File: config.mk
export PLATFORM = ihp-sg13g2
export DESIGN_NAME = carregador_programa_uart_flat
export DESIGN_NICKNAME = d
export VERILOG_FILES = /design/src/rtl/carregador_programa_uart_if.sv /design/src/rtl/carregador_programa_uart.sv /design/src/flat_wrapper.sv
export SDC_FILE = /design/constraint.sdc
export NUM_CORES = 1
export LEC_CHECK = 0
export BUFFER_PORTS_ARGS = -buffer_cell sg13g2_buf_4
export CELL_PAD_IN_SITES_DETAIL_PLACEMENT = 1
export CELL_PAD_IN_SITES_GLOBAL_PLACEMENT = 1
export CORE_ASPECT_RATIO = 1.1
export CORE_MARGIN = 22
export CORE_UTILIZATION = 53
export DETAILED_ROUTE_END_ITERATION = 7
export PLACE_DENSITY = 0.84
export SYNTH_ARGS = -nofsm -noshare
export SYNTH_HDL_FRONTEND = slang
export SYNTH_SLANG_ARGS = --single-unit
File: constraint.sdc
create_clock -name clock -period 7.5 [get_ports clock]
set_input_delay 1.125 -clock clock [delete_from_list [all_inputs] [get_ports clock]]
set_output_delay 1.125 -clock clock [all_outputs]
set_load 0.005 [all_outputs]
File: src/rtl/carregador_programa_uart_if.sv
// Interface between the UART program loader and its surroundings: the
// serial input, the instruction-memory write port, the status flags and
// the state of both loader FSMs for observation.
// Optional checksum port is present only with CARREGADOR_SOMA_VERIFICACAO_EN.
//
// Handshake: the write port has no back-pressure. sinal_escrita is a
// one-cycle strobe, and endereco_escrita/dado_escrita are valid in exactly
// that cycle. The memory must accept the write in that cycle.
interface carregador_programa_uart_if #(
    parameter int END_W = 7
);
    logic             rx;
    logic [END_W-1:0] endereco_escrita;
    logic [31:0]      dado_escrita;
    logic             sinal_escrita;
    logic             carregando;
    logic             concluido;
    logic             erro_quadro;
    logic             erro_tamanho;
`ifdef CARREGADOR_SOMA_VERIFICACAO_EN
    logic             erro_soma;
`endif
    logic [1:0]       estado_rx_dbg;
    logic [2:0]       estado_carga_dbg;

    // Loader side: consumes rx and drives the memory write port and the flags.
    modport master (
        input  rx,
        output endereco_escrita, dado_escrita, sinal_escrita,
        output carregando, concluido, erro_quadro, erro_tamanho,
`ifdef CARREGADOR_SOMA_VERIFICACAO_EN
        output erro_soma,
`endif
        output estado_rx_dbg, estado_carga_dbg
    );

    // Host/memory side: drives rx and observes everything else.
    modport slave (
        output rx,
        input  endereco_escrita, dado_escrita, sinal_escrita,
        input  carregando, concluido, erro_quadro, erro_tamanho,
`ifdef CARREGADOR_SOMA_VERIFICACAO_EN
        input  erro_soma,
`endif
        input  estado_rx_dbg, estado_carga_dbg
    );
endinterface

File: src/rtl/carregador_programa_uart.sv
// UART program loader. It receives 8N1 bytes, reads a 16-bit big-endian word
// count, and then packs the payload into 32-bit big-endian words. Each word is
// written to instruction memory, starting at word address 0. The core is held
// through carregando until the image is complete.
// Optional feature macro: CARREGADOR_SOMA_VERIFICACAO_EN. When it is defined,
// one trailing XOR checksum byte over the payload is expected and verified.
module carregador_programa_uart #(
    parameter int CLK_HZ = 50000000,
    parameter int BAUD   = 115200,
    parameter int END_W  = 7
) (
    input  logic clock,
    input  logic reset,
    carregador_programa_uart_if.master bus
);
    localparam int DIV_RAW = CLK_HZ / (BAUD * 16);
    localparam int DIV     = (DIV_RAW < 1) ? 1 : DIV_RAW;
    localparam int DIV_W   = (DIV > 1) ? $clog2(DIV) : 1;
    localparam logic [16:0] DEPTH_L = 17'(2 ** END_W);

    typedef enum logic [1:0] {OCIOSO, INICIO, DADOS, PARADA} estado_rx_t;
    typedef enum logic [2:0] {
        CAB_H, CAB_L, PALAVRA, ESCREVE, FIM
`ifdef CARREGADOR_SOMA_VERIFICACAO_EN
        , SOMA
`endif
    } estado_carga_t;

    // ---------------- serial receiver ----------------
    logic             rx_meta_q, rx_sync_q;
    logic [DIV_W-1:0] div_q, div_d;
    logic             tick;
    estado_rx_t       estado_rx_q;
    logic [3:0]       conta_tick_q;
    logic [2:0]       conta_bit_q;
    logic [7:0]       byte_q;
    logic             byte_ok_q;
    logic             espera_alto_q;
    logic             erro_quadro_q;

    // Two-flop synchronizer. It resets to the idle line level.
    always_ff @(posedge clock or posedge reset) begin
        if (reset) begin
            rx_meta_q <= 1'b1;
            rx_sync_q <= 1'b1;
        end else begin
            rx_meta_q <= bus.rx;
            rx_sync_q <= rx_meta_q;
        end
    end

    // Oversampling prescaler. It is held at zero while the receiver is idle.
    always_comb begin
        tick  = 1'b0;
        div_d = div_q;
        if (estado_rx_q == OCIOSO) begin
            div_d = '0;
        end else if (div_q == DIV_W'(DIV - 1)) begin
            div_d = '0;
            tick  = 1'b1;
        end else begin
            div_d = div_q + DIV_W'(1);
        end
    end

    // Prescaler register.
    always_ff @(posedge clock or posedge reset) begin
        if (reset) div_q <= '0;
        else       div_q <= div_d;
    end

    // Receiver FSM. It validates the start bit at mid-bit, samples the data
    // bits every 16 ticks, and checks the stop bit.
    always_ff @(posedge clock or posedge reset) begin
        if (reset) begin
            estado_rx_q   <= OCIOSO;
            conta_tick_q  <= '0;
            conta_bit_q   <= '0;
            byte_q        <= '0;
            byte_ok_q     <= 1'b0;
            espera_alto_q <= 1'b0;
            erro_quadro_q <= 1'b0;
        end else begin
            byte_ok_q <= 1'b0;
            case (estado_rx_q)
                OCIOSO: begin
                    if (!rx_sync_q) begin
                        estado_rx_q  <= INICIO;
                        conta_tick_q <= '0;
                    end
                end
                INICIO: begin
                    if (tick) begin
                        if (conta_tick_q == 4'd7) begin
                            if (!rx_sync_q) begin
                                estado_rx_q  <= DADOS;
                                conta_tick_q <= '0;
                                conta_bit_q  <= '0;
                            end else begin
                                estado_rx_q <= OCIOSO;
                            end
                        end else begin
                            conta_tick_q <= conta_tick_q + 4'd1;
                        end
                    end
                end
                DADOS: begin
                    if (tick) begin
                        if (conta_tick_q == 4'd15) begin
                            conta_tick_q <= '0;
                            byte_q       <= {rx_sync_q, byte_q[7:1]};
                            if (conta_bit_q == 3'd7) estado_rx_q <= PARADA;
                            else                     conta_bit_q <= conta_bit_q + 3'd1;
                        end else begin
                            conta_tick_q <= conta_tick_q + 4'd1;
                        end
                    end
                end
                PARADA: begin
                    if (espera_alto_q) begin
                        // A low stop bit leaves the line low. Wait for it to
                        // go high so that the break is not read as a new start.
                        if (rx_sync_q) begin
                            espera_alto_q <= 1'b0;
                            estado_rx_q   <= OCIOSO;
                        end
                    end else if (tick) begin
                        if (conta_tick_q == 4'd15) begin
                            if (rx_sync_q) begin
                                byte_ok_q   <= 1'b1;
                                estado_rx_q <= OCIOSO;
                            end else begin
                                erro_quadro_q <= 1'b1;
                                espera_alto_q <= 1'b1;
                            end
                        end else begin
                            conta_tick_q <= conta_tick_q + 4'd1;
                        end
                    end
                end
                default: estado_rx_q <= OCIOSO;
            endcase
        end
    end

    // ---------------- loader ----------------
    estado_carga_t    estado_carga_q;
    logic [15:0]      total_q;
    logic [15:0]      indice_q;
    logic [1:0]       conta_byte_q;
    logic [23:0]      palavra_q;
    logic [END_W-1:0] endereco_q;
    logic [31:0]      dado_q;
    logic             sinal_q;
    logic             carregando_q;
    logic             concluido_q;
    logic             erro_tamanho_q;
`ifdef CARREGADOR_SOMA_VERIFICACAO_EN
    logic [7:0]       soma_q;
    logic             erro_soma_q;
`endif

    // Loader FSM. It reads the header, packs the words, issues the writes,
    // and then parks in FIM until the next reset.
    always_ff @(posedge clock or posedge reset) begin
        if (reset) begin
            estado_carga_q <= CAB_H;
            total_q        <= '0;
            indice_q       <= '0;
            conta_byte_q   <= '0;
            palavra_q      <= '0;
            endereco_q     <= '0;
            dado_q         <= '0;
            sinal_q        <= 1'b0;
            carregando_q   <= 1'b1;
            concluido_q    <= 1'b0;
            erro_tamanho_q <= 1'b0;
`ifdef CARREGADOR_SOMA_VERIFICACAO_EN
            soma_q         <= '0;
            erro_soma_q    <= 1'b0;
`endif
        end else begin
            case (estado_carga_q)
                CAB_H: begin
                    if (byte_ok_q) begin
                        total_q[15:8]  <= byte_q;
                        estado_carga_q <= CAB_L;
                    end
                end
                CAB_L: begin
                    if (byte_ok_q) begin
                        total_q[7:0] <= byte_q;
                        if ({total_q[15:8], byte_q} == 16'd0) begin
`ifdef CARREGADOR_SOMA_VERIFICACAO_EN
                            estado_carga_q <= SOMA;
`else
                            estado_carga_q <= FIM;
                            carregando_q   <= 1'b0;
                            concluido_q    <= !erro_quadro_q && !erro_tamanho_q;
`endif
                        end else begin
                            if ({1'b0, total_q[15:8], byte_q} > DEPTH_L)
                                erro_tamanho_q <= 1'b1;
                            estado_carga_q <= PALAVRA;
                        end
                    end
                end
                PALAVRA: begin
                    if (byte_ok_q) begin
`ifdef CARREGADOR_SOMA_VERIFICACAO_EN
                        soma_q <= soma_q ^ byte_q;
`endif
                        palavra_q <= {palavra_q[15:0], byte_q};
                        if (conta_byte_q == 2'd3) begin
                            conta_byte_q   <= '0;
                            estado_carga_q <= ESCREVE;
                            // Words beyond the memory depth are consumed
                            // but never written.
                            if ({1'b0, indice_q} < DEPTH_L) begin
                                sinal_q <= 1'b1;
                                dado_q  <= {palavra_q, byte_q};
                            end
                        end else begin
                            conta_byte_q <= conta_byte_q + 2'd1;
                        end
                    end
                end
                ESCREVE: begin
                    sinal_q    <= 1'b0;
                    endereco_q <= endereco_q + END_W'(1);
                    indice_q   <= indice_q + 16'd1;
                    if (indice_q + 16'd1 == total_q) begin
`ifdef CARREGADOR_SOMA_VERIFICACAO_EN
                        estado_carga_q <= SOMA;
`else
                        estado_carga_q <= FIM;
                        carregando_q   <= 1'b0;
                        concluido_q    <= !erro_quadro_q && !erro_tamanho_q;
`endif
                    end else begin
                        estado_carga_q <= PALAVRA;
                    end
                end
`ifdef CARREGADOR_SOMA_VERIFICACAO_EN
                SOMA: begin
                    if (byte_ok_q) begin
                        estado_carga_q <= FIM;
                        carregando_q   <= 1'b0;
                        if (byte_q == soma_q) begin
                            concluido_q <= !erro_quadro_q && !erro_tamanho_q;
                        end else begin
                            erro_soma_q <= 1'b1;
                            concluido_q <= 1'b0;
                        end
                    end
                end
`endif
                FIM: begin
                    carregando_q <= 1'b0;
                end
                default: estado_carga_q <= CAB_H;
            endcase
        end
    end

    assign bus.endereco_escrita = endereco_q;
    assign bus.dado_escrita     = dado_q;
    assign bus.sinal_escrita    = sinal_q;
    assign bus.carregando       = carregando_q;
    assign bus.concluido        = concluido_q;
    assign bus.erro_quadro      = erro_quadro_q;
    assign bus.erro_tamanho     = erro_tamanho_q;
`ifdef CARREGADOR_SOMA_VERIFICACAO_EN
    assign bus.erro_soma        = erro_soma_q;
`endif
    assign bus.estado_rx_dbg    = estado_rx_q;
    assign bus.estado_carga_dbg = estado_carga_q;
endmodule
File: src/flat_wrapper.sv
// flat-port wrapper written by rule: the top's interface ports become plain ports
module carregador_programa_uart_flat 
#(
    parameter int CLK_HZ = 50000000,
    parameter int BAUD   = 115200,
    parameter int END_W  = 7
)
  (clock, reset, bus_rx, bus_endereco_escrita, bus_dado_escrita, bus_sinal_escrita, bus_carregando, bus_concluido, bus_erro_quadro, bus_erro_tamanho, bus_estado_rx_dbg, bus_estado_carga_dbg);
  carregador_programa_uart_if #(.END_W(END_W)) bus_i ();
  input  logic clock;
  input  logic reset;
  input wire logic [$bits(bus_i.rx)-1:0] bus_rx;
  output wire logic [$bits(bus_i.endereco_escrita)-1:0] bus_endereco_escrita;
  output wire logic [$bits(bus_i.dado_escrita)-1:0] bus_dado_escrita;
  output wire logic [$bits(bus_i.sinal_escrita)-1:0] bus_sinal_escrita;
  output wire logic [$bits(bus_i.carregando)-1:0] bus_carregando;
  output wire logic [$bits(bus_i.concluido)-1:0] bus_concluido;
  output wire logic [$bits(bus_i.erro_quadro)-1:0] bus_erro_quadro;
  output wire logic [$bits(bus_i.erro_tamanho)-1:0] bus_erro_tamanho;
  output wire logic [$bits(bus_i.estado_rx_dbg)-1:0] bus_estado_rx_dbg;
  output wire logic [$bits(bus_i.estado_carga_dbg)-1:0] bus_estado_carga_dbg;
  assign bus_i.rx = bus_rx;
  assign bus_endereco_escrita = bus_i.endereco_escrita;
  assign bus_dado_escrita = bus_i.dado_escrita;
  assign bus_sinal_escrita = bus_i.sinal_escrita;
  assign bus_carregando = bus_i.carregando;
  assign bus_concluido = bus_i.concluido;
  assign bus_erro_quadro = bus_i.erro_quadro;
  assign bus_erro_tamanho = bus_i.erro_tamanho;
  assign bus_estado_rx_dbg = bus_i.estado_rx_dbg;
  assign bus_estado_carga_dbg = bus_i.estado_carga_dbg;
  carregador_programa_uart #(.CLK_HZ(CLK_HZ), .BAUD(BAUD), .END_W(END_W)) u_core (.clock(clock), .reset(reset), .bus(bus_i));
endmodule
# After elaboration in Yosys (flattened, before gate mapping)
# Index checks and enable logic that the tools add are counted.
# word_totals
register_bits	131
in_bits	3
word_cells	152
# op_classes
addsub	6
magnitude_cmp	2
eq_ne	33
mux	61
n_bitwise	4
n_reduce_logical	24
# ops
operator	n
$mux 3	12
$mux 4	8
$ne 2x1->1 const B	13
$mux 2	12
$mux 1	20
$reduce_and 4->1	5
$add 16x1->16 const B	1
$eq 16x16->1	1
$gt 16x8->1 const B	1
$logic_not 16->1	1
$lt 16x8->1 const B	1
$pmux 4 s4	1
$pmux 3 s5	1
$reduce_and 5->1	3
$mux 5	2
$ne 2x2->1 const B	5
$pmux 2 s4	1
$reduce_and 8->1	1
$add 7x1->7 const B	1
$reduce_and 7->1	1
$eq 2x2->1 const B	3
$eq 3x2->1 const B	2
$eq 3x3->1 const B	2
$ne 3x1->1 const B	2
other kinds (21)	30

# Longest topological paths before layout
# Gate-level depths: netlist of the first run.
# logic_depth
word_depth	6
depth_mapped	10
depth_no_buf	8

# Worst setup path after synthesis of the first run
# No wires, ideal clock.
# synth_timing
kind	register to register
from	reg u_core.indice_q[1]
to	reg u_core.concluido_q (netlist: u_core.bus.concluido)
setup_time_ns	0.118
arrival_ns	1.362
required_time_ns	7.382
path_slack_ns	6.020
stages_incl_launch_ff	11
n_path_buf	2
cell_sequence	dfrbpq_1 > buf_8 > and4_1 > buf_1 > nand3_1 > xnor2_1 > a221oi_1 > nor4_1 > a21o_2 > nand3b_1 > mux2_1
# synth_via
elab_chain_cells	4
# synth_rtl
item	line_no	text
from (decl)	carregador_programa_uart.sv:149	logic [15:0] indice_q;
from (signal assigned)	carregador_programa_uart.sv:231	indice_q <= indice_q + 16'd1;
$add 16x1->16	carregador_programa_uart.sv:232	if (indice_q + 16'd1 == total_q) begin
$eq 16x16->1	carregador_programa_uart.sv:232	
$ne 2x1->1 (no source line)	n/a	
$reduce_and 4->1 (no source line)	n/a	
to (signal assigned)	carregador_programa_uart.sv:199	concluido_q <= !erro_quadro_q && !erro_tamanho_q;
to (signal assigned)	carregador_programa_uart.sv:238	concluido_q <= !erro_quadro_q && !erro_tamanho_q;
to (decl)	carregador_programa_uart.sv:156	logic concluido_q;
# No other way between the ends.
# A chain may end at the register's enable or synchronous reset.

==> reports/qor.yml, run 1 <==
status: "finished, violations left"
failed_checks: "fanout limit"
slew_violations: 0
crit_arrival_ns: 2.30
critPathCaptureType: "asynchronous set/reset pin"
peakVddDrop_mv: 1.61
coreArea_um2: 20000
holdPathStages: 0
synth_cell_types: 28
rsz0062_at_grt: "no"
dr.pass1.iters: 4
critPathKind: "in -> async"
drcViolationCount: 0
placementRows: 39
tns_ns: 0
ys_seq_elements: 131
maxCapViolations: 0
metal4_usage_pct: 0.251
grt_max_degree: 17
setup_viol: 0
grt_overflow: 0
yosysTopAreaCell: "dfrbpq_1"
use_metal2_pct: 26.7
max_clock_freq_ghz: 0.474
final_common_cell: "dfrbpq_1"
cp_max_fo: 8
leakagePower_nw: 488
wl_metal2_um: 13700
postLayoutSetupSlackWorst_ns: 5.39
crit_start: "reset"
worstSetupEndpoint: "u_core.bus.carregando"
yosys-top-cells-area: "dfrbpq_1 (60%), mux2_1 (14%), xnor2_1 (4.3%)"
num_antenna_cells: 0
dp_slack_ns: 5.04
fin_worst_skew_ns: 0.00965
grt_pass1_wl_um: 34500
die_h_um: 193
route.final.wire_length_um: 22300
clock_latency_ns: 0.37
critical_path_required_ns: 7.68
start_kind: "primary input"
most-common-layout-cells: "dfrbpq_1 (131), mux2_1 (83), buf_4 (51)"
synth_cells: 496
seq_area_frac_synth_pct: 59.9
r2r-end: "u_core.bus.concluido"
cts_buffers: 49
viasPerCell: 6.99
tap_cells: 0
cts_setup_buffers: 0
syn_area_um2: 10700
clock_sinks: 131
syn_avg_cell_area_um2: 21.6
syn_to_final_growth_pct: 20.6
finalCritPeriodShare_pct: 28.1
power_density_nw_per_um2: 150
drt_iter0_markers: 320
antenna_found_initial: 0
metal3_length_um: 7810
synth_top_area_share_pct: 59.9
yosys_warnings: 1
cts_hold_buffers: 0
via_count: 4191
placed_cell_area_um2: 11400
routedWlPerCell_um: 37.2
dp_hpwl_um: 13700
placement.io_buffers: 51
worst_pin_slew_ns: 0.437
relSlewSlack_pct: 82.6
final_core_util_pct: 64.7
syn_nets: 499
r2r_start: "u_core.indice_q[0]"
gp_congestion: 0.492
hold_class: "reg -> reg"
num-nets-final: 602
grt_usage_pct: 9.08
reg2reg_depth: 9
drv_fanout: 1
first_global_vias: 4468
metal3_usage_pct: 11.3
start_util_pct: 53.7
regToRegSetupSlack_ns: 5.55
grt.busiest_layer: "Metal2"
cts_resized: 0
cts_tree: "done"
post-route-min-period_ns: 2.11
root_buffer: "buf_8"
metal4_length_um: 815
layout-drive-gt1-share_pct: 17.2
ant_nets: 0
clock_path_buffers: 3
clk_transition_reported_paths_ns: 0.03
die-area_um2: 34700
io_pins: 52
htree_levels: 5
finalInstanceArea_um2: 12900
dieWidth_um: 180
finalHoldViolCount: 0
registers in the layout, summed over array words and instances (netlist names):
signal	cells
u_core.div_q	5
u_core.conta_bit_q	3
u_core.bus.carregando	1
u_core.bus.erro_tamanho	1
u_core.conta_byte_q	2
u_core.byte_ok_q	1
u_core.bus.endereco_escrita	7
u_core.bus.estado_rx_dbg	2
u_core.indice_q	16
u_core.bus.sinal_escrita	1
u_core.bus.erro_quadro	1
u_core.bus.dado_escrita	32
u_core.espera_alto_q	1
u_core.rx_meta_q	1
u_core.total_q	16
u_core.conta_tick_q	4
u_core.bus.concluido	1
u_core.bus.estado_carga_dbg	3
u_core.rx_sync_q	1
u_core.byte_q	8
u_core.palavra_q	24
cells by family (layout without fill, tap and decap cells):
family / Yosys count / after routing / synth area share (%)
AOI/OAI and AO/OA: 41 / 41 / 3.83
xor gates and xnor gates: 45 / 45 / 6.10
muxes: 83 / 83 / 14.1
buffers and inverters: 47 / 151 / 3.49
DFF: 131 / 131 / 59.9
and+or+nand+nor: 149 / 149 / 12.6
Yosys cell counts (all sizes together):
cell type / number
a221oi: 1
and4: 3
nand3: 18
buf: 33
mux2: 83
and2: 8
nand3b: 4
xor2: 13
xnor2: 32
nor3: 14
a21o: 7
and3: 3
dfrbpq: 131
nor4: 10
or2: 2
inv: 14
o21ai: 18
nand2: 27
nand2b: 8
a22oi: 3
nand4: 10
a21oi: 12
nor2: 29
nor2b: 13
how the worst min path moves through the flow:
stage	from	end	slack [ns]
floorplan	u_core.rx_meta_q	u_core.rx_sync_q	0.18
global placement	u_core.rx_meta_q	u_core.rx_sync_q	0.18
detailed placement	u_core.rx_meta_q	u_core.rx_sync_q	0.19
CTS	u_core.rx_meta_q	u_core.rx_sync_q	0.19
global route	u_core.rx_meta_q	u_core.rx_sync_q	0.19
finish	u_core.rx_meta_q	u_core.rx_sync_q	0.19
per-layer routing:
layer / part of all wire (%) / vias up
Metal1: - / 2025
Metal2: 61 / 2055
Metal3: 35 / 109
Metal4: 3.6 / 2
Metal5: 0.018 / -
through the flow:
step | power [mW] | cells | hold WS, ns
floorplan | 1.03 | 496 | 0.184
global placement | 1.04 | 548 | 0.185
detailed placement | 1.04 | 548 | 0.185
CTS | 1.94 | 600 | 0.194
global route | 1.98 | 600 | 0.194
finish | 1.94 | 600 | 0.193
where the power goes:
group	switching, mW	internal [mW]
registers	0.0153	0.974
logic	0.0297	0.0199
clock network	0.265	0.632
total	0.310	1.63
final cells by class:
class	instances	area (um^2)
flip-flops and latches	131	6420
multi-input cells	318	3920
fillers	1096	7030
inverters	14	76.2
repair buffers	85	987
clock inverters	3	16.3
clock buffers	49	1500
critical path, cell delays in order:
cell and delay [ns]:
buf_4 0.06, inv_1 0.14, buf_1 0.23, buf_1 0.26
buf_1 0.24, buf_1 0.24
No activity file was read; power rests on OpenSTA's default activity.
==> run 2, diff against run 1 <==
Settings changed: ABC_AREA set to 1, CORE_UTILIZATION 53 to 47, PLACE_DENSITY 0.84 to 0.78.
Clock period 7.5 ns to 2 ns, I/O delays scaled along.
==> reports/qor.yml, run 2 <==
syn_area_um2: 10700  # -0.30%
syn_avg_cell_area_um2: 16.6  # -23%
worst_hold_slack_ns: 0.0560  # -0.137 ns
io_pins: 52  # unchanged
cts_buffers: 49  # unchanged
start_util_pct: 48.0  # -5.7 points
ant_nets: 0  # unchanged
power_density_nw_per_um2: 549  # +270%
synth_top_area_share_pct: 60.1  # +0.18 points
syn_nets: 647  # +30%
finalCritPeriodShare_pct: 102
failed_checks: "fanout limit, setup timing"
crit_chain: "nand3_1 > nor3_2 > buf_2 > nand3_1 > buf_1 > nor2_2 > nand2_2 > nand2_1 > nand2_1 > xnor2_1 > nand2_2 > nor2b_2 > nand3_1 > nor2b_1 > nand3_1 > nand2_1 > nand4_1 > buf_1 > nand3_1"
route.final.wire_length_um: 22200  # -0.51%
ys_seq_elements: 131  # unchanged
dp_hpwl_um: 15400  # +13%
cp_max_fo: 3  # -5
cts_hold_buffers: 0  # unchanged
stdcell_count: 807  # +35%
gp_congestion: 0.508  # +3.2%
dieWidth_um: 188  # +4.6%
placementRows: 41  # +5.1%
relSlewSlack_pct: 86.8  # +4.2 points
viasPerCell: 6.07  # -13%
grt_max_degree: 17  # unchanged
dr.pass1.iters: 4  # unchanged
tns_ns: -0.0936  # -0.0936 ns
dp.cells: 726  # +32%
status: "finished, violations left"
finalInstanceArea_um2: 13500  # +4.7%
seq_area_frac_synth_pct: 60.1  # +0.18 points
path_delay_family: "simple AND/OR/NAND/NOR gates"
yosys-top-cells-area: "dfrbpq_1 (60%), nand2_1 (10%), o21ai_1 (7.3%)"
grt_usage_pct: 7.86  # -1.2 points
slew_violations: 0  # unchanged
n_fill_cell: 1412  # +29%
synthFlopType: "dfrbpq_1"
critPathBufInv: 3  # -3
num_antenna_cells: 0  # unchanged
die-area_um2: 37900  # +9.4%
first_global_vias: 5095  # +14%
syn_to_final_growth_pct: 26.6
power.switching_mw: 1.25  # +300%
num-nets-final: 809  # +34%
final_core_util_pct: 60.8  # -4.0 points
rsz0062_at_grt: "yes"
drt_iter0_markers: 303  # -5.3%
postLayoutSetupSlackWorst_ns: -0.0499  # -5.44 ns
post-route-min-period_ns: 2.05
clock_sinks: 131  # unchanged
total_power_mw: 7.42  # +280%
drv_fanout: 1  # unchanged
clock_latency_ns: 0.37  # about the same
power_frac_comb_pct: 4.5  # +1.9 points
dp_slack_ns: -0.154  # -5.20 ns
power.internal_mw: 6.17  # +280%
synth_cell_types: 24  # -14%
layout-drive-gt1-share_pct: 18.8  # +1.7 points
antenna_found_initial: 0  # unchanged
largest_reg_flops: 32  # unchanged
cts_tree: "done"
placed_cell_area_um2: 11600  # +2.0%
htree_levels: 5  # unchanged
root_buffer: "buf_8"
via_count: 4901  # +17%
clock_path_buffers: 3  # unchanged
critical_path_required_ns: 2.24  # -5.44 ns
finalHoldViolCount: 0  # unchanged
critPathCaptureType: "flip-flop"
maxCapViolations: 0  # unchanged
worst_pin_slew_ns: 0.332  # -0.104 ns
start_kind: "flip-flop"
placement.io_buffers: 51  # unchanged
die_h_um: 202  # +4.7%
grt_overflow: 0  # unchanged
fin_worst_skew_ns: 0.00548  # -0.00417 ns
coreArea_um2: 22200  # +11%
crit_slowest_cell: "dfrbpq_1"
tap_cells: 0  # unchanged
crit_arrival_ns: 2.29  # about the same
synth_cells: 644  # +30%
clk_transition_reported_paths_ns: 0.02  # about the same
yosysTopAreaCell: "dfrbpq_1"
routedWlPerCell_um: 27.5  # -26%
power_frac_clock_pct: 45.1  # -1.3 points
grt_pass1_wl_um: 35000  # +1.4%
max_clock_freq_ghz: 0.488
peakVddDrop_mv: 5.49  # +240%
worst_path_most_repeated_cell: "nand3_1"
leakagePower_nw: 557  # +14%
hold_class: "in -> reg"
drcViolationCount: 0  # unchanged
critPathKind: "reg -> reg"
yosys_warnings: 1  # unchanged
seq_power_share_pct: 50.4  # -0.7 points
setup_viol: 3  # +3
final_common_cell: "nand2_1"
most-common-layout-cells: "nand2_1 (130), dfrbpq_1 (129), o21ai_1 (86)"
cp_slowest_stage_delay_ns: 0.19  # -0.07 ns
synth.most_common_cell: "nand2_1"
switching_share_pct: 16.8  # +0.77 points
synth_commonest_cells: "nand2_1 (153), dfrbpq_1 (131), o21ai_1 (86), inv_1 (71), nor2_1 (45)"
-- run 2: cell count changes after synthesis, sizes merged, moves of 9 or more --
cell	delta
a21oi	+12
inv	+57
mux2	-75
nand2	+126
nand3	+9
nor2	+16
o21ai	+68
xnor2	-18
-- run 2: repair_timing --
action | CTS | global route
setup endpoints to repair | 4 | 5
setup buffers | 24 | 11
cloned | 0 | 0
pin swaps | 13 | 18
resized for setup | 18 | 25
-- run 2: cells by family after synthesis --
family,Yosys count,share of synthesized area (%)
and+or+nand+nor,275,20.6
DFF,131,60.1
AOI/OAI and AO/OA,111,9.45
buffers and inverters,98,5.62
xor gates and xnor gates,21,2.85
muxes,8,1.36
-- run 2: path summary, 6_finish.rpt --
| path | start | endpoint | slack, ns | cells past startpoint |
|---|---|---|---|---|
| max reg2reg | u_core.indice_q[1] | u_core.bus.carregando | -0.05 | 19 |
| min | bus_rx | u_core.rx_meta_q | 0.06 | 2 |
| max | u_core.indice_q[1] | u_core.bus.carregando | -0.05 | 19 |
| min reg2reg | u_core.rx_meta_q | u_core.rx_sync_q | 0.20 | 0 |
| max in group asynchronous | reset | u_core.bus.sinal_escrita | 1.23 | 4 |
| min in group asynchronous | reset | u_core.byte_ok_q | 0.34 | 3 |
-- run 2: metal layers --
layer | global-route usage (%) | routed length (um)
Metal5 | 0 | 0
Metal4 | 0.117 | 619
Metal3 | 10.5 | 8170
Metal2 | 22.3 | 13400
-- run 2: power groups by stage --
stage / Sequential (mW) / Combinational [mW] / Clock (mW)
final: 3.74 / 0.336 / 3.34
after global routing: 3.75 / 0.374 / 3.49
after CTS: 3.74 / 0.339 / 3.36
after detailed placement: 3.77 / 0.332 / 0
after global placement: 3.76 / 0.307 / 0
after floorplan: 3.74 / 0.241 / 0
-- run 2: final cells by class --
type / count / area (um^2) / area share [%]
multi-input combinational: 415 / 3790 / 28.0
sequential: 131 / 6420 / 47.5
clock buffer: 49 / 1500 / 11.1
inverter: 71 / 388 / 2.87
clock inverter: 3 / 16.3 / 0.121
timing repair buffer: 138 / 1410 / 10.4
==> run 3, diff against run 2 <==
Settings changed: CORE_UTILIZATION 47 to 39, PLACE_DENSITY 0.78 to 0.66, RECOVER_POWER set to 50.
==> reports/qor.yml, run 3 (synthesized netlist as in run 2, its figures left out) <==
cts_buffers: 49  # unchanged
critPathCaptureType: "flip-flop"
finalCritPeriodShare_pct: 99.9  # -2.6 points
route.final.wire_length_um: 19900  # -11%
setup_viol: 0  # -3
critical_path_required_ns: 2.24  # about the same
grt_overflow: 0  # unchanged
metal3_length_um: 8560  # +4.8%
r2r_start: "u_core.indice_q[0]"
wl_metal2_um: 11200  # -17%
syn_to_final_growth_pct: 25.2
maxCapViolations: 0  # unchanged
dp_hpwl_um: 14700  # -4.6%
worst_pin_slew_ns: 0.257  # -0.0747 ns
crit_chain: "nand3_1 > nor3_2 > nand4_1 > nor3_2 > nand3_1 > nor3_2 > xnor2_1 > xor2_1 > nand3_1 > nand2_1 > nand4_1 > nand2_1 > nand2_1"
start_util_pct: 39.9  # -8.1 points
critPathBufInv: 0  # -3
leakagePower_nw: 853  # +53%
critPathKind: "reg -> reg"
coreArea_um2: 26800  # +20%
grt_pass1_wl_um: 32100  # -8.1%
metal4_length_um: 119  # -81%
dieWidth_um: 202  # +7.5%
start_kind: "flip-flop"
viasPerCell: 5.88  # -3.1%
max_clock_freq_ghz: 0.500  # +2.6%
final_common_cell: "nand2_1"
crit_arrival_ns: 2.24  # -0.05 ns
regToRegSetupSlack_ns: 0.002  # +0.05 ns
crit_slowest_cell: "dfrbpq_2"
placement.io_buffers: 51  # unchanged
io_pins: 52  # unchanged
htree_levels: 5  # unchanged
postLayoutSetupSlackWorst_ns: 0.00172  # +0.0516 ns
die-area_um2: 43900  # +16%
multi_input_area_um2: 3720  # -1.8%
whs_endpoint: "u_core.rx_meta_q"
min_from: "bus_rx"
first_global_vias: 5014  # -1.6%
dp_slack_ns: -0.0763  # +0.0778 ns
finalHoldViolCount: 0  # unchanged
placementRows: 45  # +9.8%
grt_max_degree: 17  # unchanged
path_depth: 13  # -6
antenna_found_initial: 0  # unchanged
final_core_util_pct: 49.9  # -11 points
slew_violations: 0  # unchanged
gp_congestion: 0.513  # +1.1%
clock_latency_ns: 0.37  # about the same
clk_transition_reported_paths_ns: 0.03  # about the same
rsz0062_at_grt: "yes"
fin_worst_skew_ns: 0.0166  # +0.0112 ns
die_h_um: 218  # +7.6%
ant_nets: 0  # unchanged
root_buffer: "buf_8"
cp_max_fo: 4  # +1
failed_checks: "fanout limit"
clock_path_buffers: 3  # unchanged
power_density_nw_per_um2: 553  # +0.79%
drt_iter0_markers: 110  # -64%
reg2reg_depth: 13  # -6
top_layer: "Metal4"
cp_slowest_stage_delay_ns: 0.19  # about the same
cts_tree: "done"
drv_fanout: 1  # unchanged
layout-drive-gt1-share_pct: 13.3  # -5.6 points
grt_usage_pct: 6.12  # -1.7 points
hold_class: "in -> reg"
regArea_um2: 6420  # unchanged
n_fill_cell: 1779  # +26%
status: "finished, violations left"
dr.pass1.iters: 4  # unchanged
holdPathStages: 2  # unchanged
post-route-min-period_ns: 2.00  # -0.0516 ns
worst_hold_slack_ns: 0.161  # +0.105 ns
drcViolationCount: 0  # unchanged
via_count: 4702  # -4.1%
relSlewSlack_pct: 89.7  # +3.0 points
tap_cells: 0  # unchanged
peakVddDrop_mv: 6.80  # +24%
num-nets-final: 801  # -0.99%
r2r-end: "u_core.bus.concluido"
routedWlPerCell_um: 24.9  # -9.6%
clock_sinks: 131  # unchanged
cts_hold_buffers: 0  # unchanged
most-common-layout-cells: "nand2_1 (143), dfrbpq_1 (129), o21ai_1 (86)"
largest_reg_flops: 32  # unchanged
num_antenna_cells: 0  # unchanged
path_delay_family: "simple AND/OR/NAND/NOR gates"
run 3: cell count changes in the layout (fill, tap and decap cells not counted), sizes merged:
cell and change:
buf -25, dlygate4sd2 +17
run 3: what timing repair did:
| action | 4_1_cts | 5_1_grt |
|---|---|---|
| setup buffers | 7 | 11 |
| setup endpoints to repair | 2 | 4 |
| pin swaps | 8 | 13 |
| gates resized for setup | 1 | 17 |
run 3: layout make-up:
| cell class | instances | area share (%) |
|---|---|---|
| clock buffers | 49 | 11.3 |
| repair buffers | 130 | 9.86 |
| multi-input cells | 415 | 27.8 |
| flip-flops and latches | 131 | 48.0 |
| clock inverters | 3 | 0.122 |
| inverters | 71 | 2.89 |
run 3: worst max-delay path by stage:
stage,start,endpoint,slack (ns)
floorplan,u_core.indice_q[0],u_core.bus.concluido,0.16
global placement,u_core.indice_q[2],u_core.bus.concluido,0.08
detailed placement,u_core.indice_q[2],u_core.bus.concluido,-0.08
CTS,u_core.indice_q[2],u_core.bus.concluido,-0.05
global route,u_core.indice_q[0],u_core.bus.concluido,-0.17
finish,u_core.indice_q[0],u_core.bus.concluido,0.002
run 3: power by group:
group	total, mW	internal (mW)	switching [mW]
Combinational	0.329	0.116	0.213
Clock	3.32	2.37	0.952
Sequential	3.74	3.69	0.0512
Total	7.39	6.17	1.22
run 3: per-stage QoR:
| step | instance area, um^2 | cells | power, mW | setup TNS (ns) |
|---|---|---|---|---|
| after floorplan | 10700 | 644 | 3.99 | 0 |
| after global placement | 11700 | 729 | 4.07 | 0 |
| after detailed placement | 11700 | 729 | 4.10 | -0.105 |
| after CTS | 13200 | 788 | 7.42 | -0.0471 |
| after global routing | 13400 | 799 | 7.62 | -0.472 |
| final | 13400 | 799 | 7.39 | 0 |
run 3: layer usage:
layer / GRT usage, % / up-vias
Metal3: 9.71 / 27
Metal2: 15.4 / 2167
Metal4: 0 / 0
Metal5: 0 / -
Metal1: - / 2508
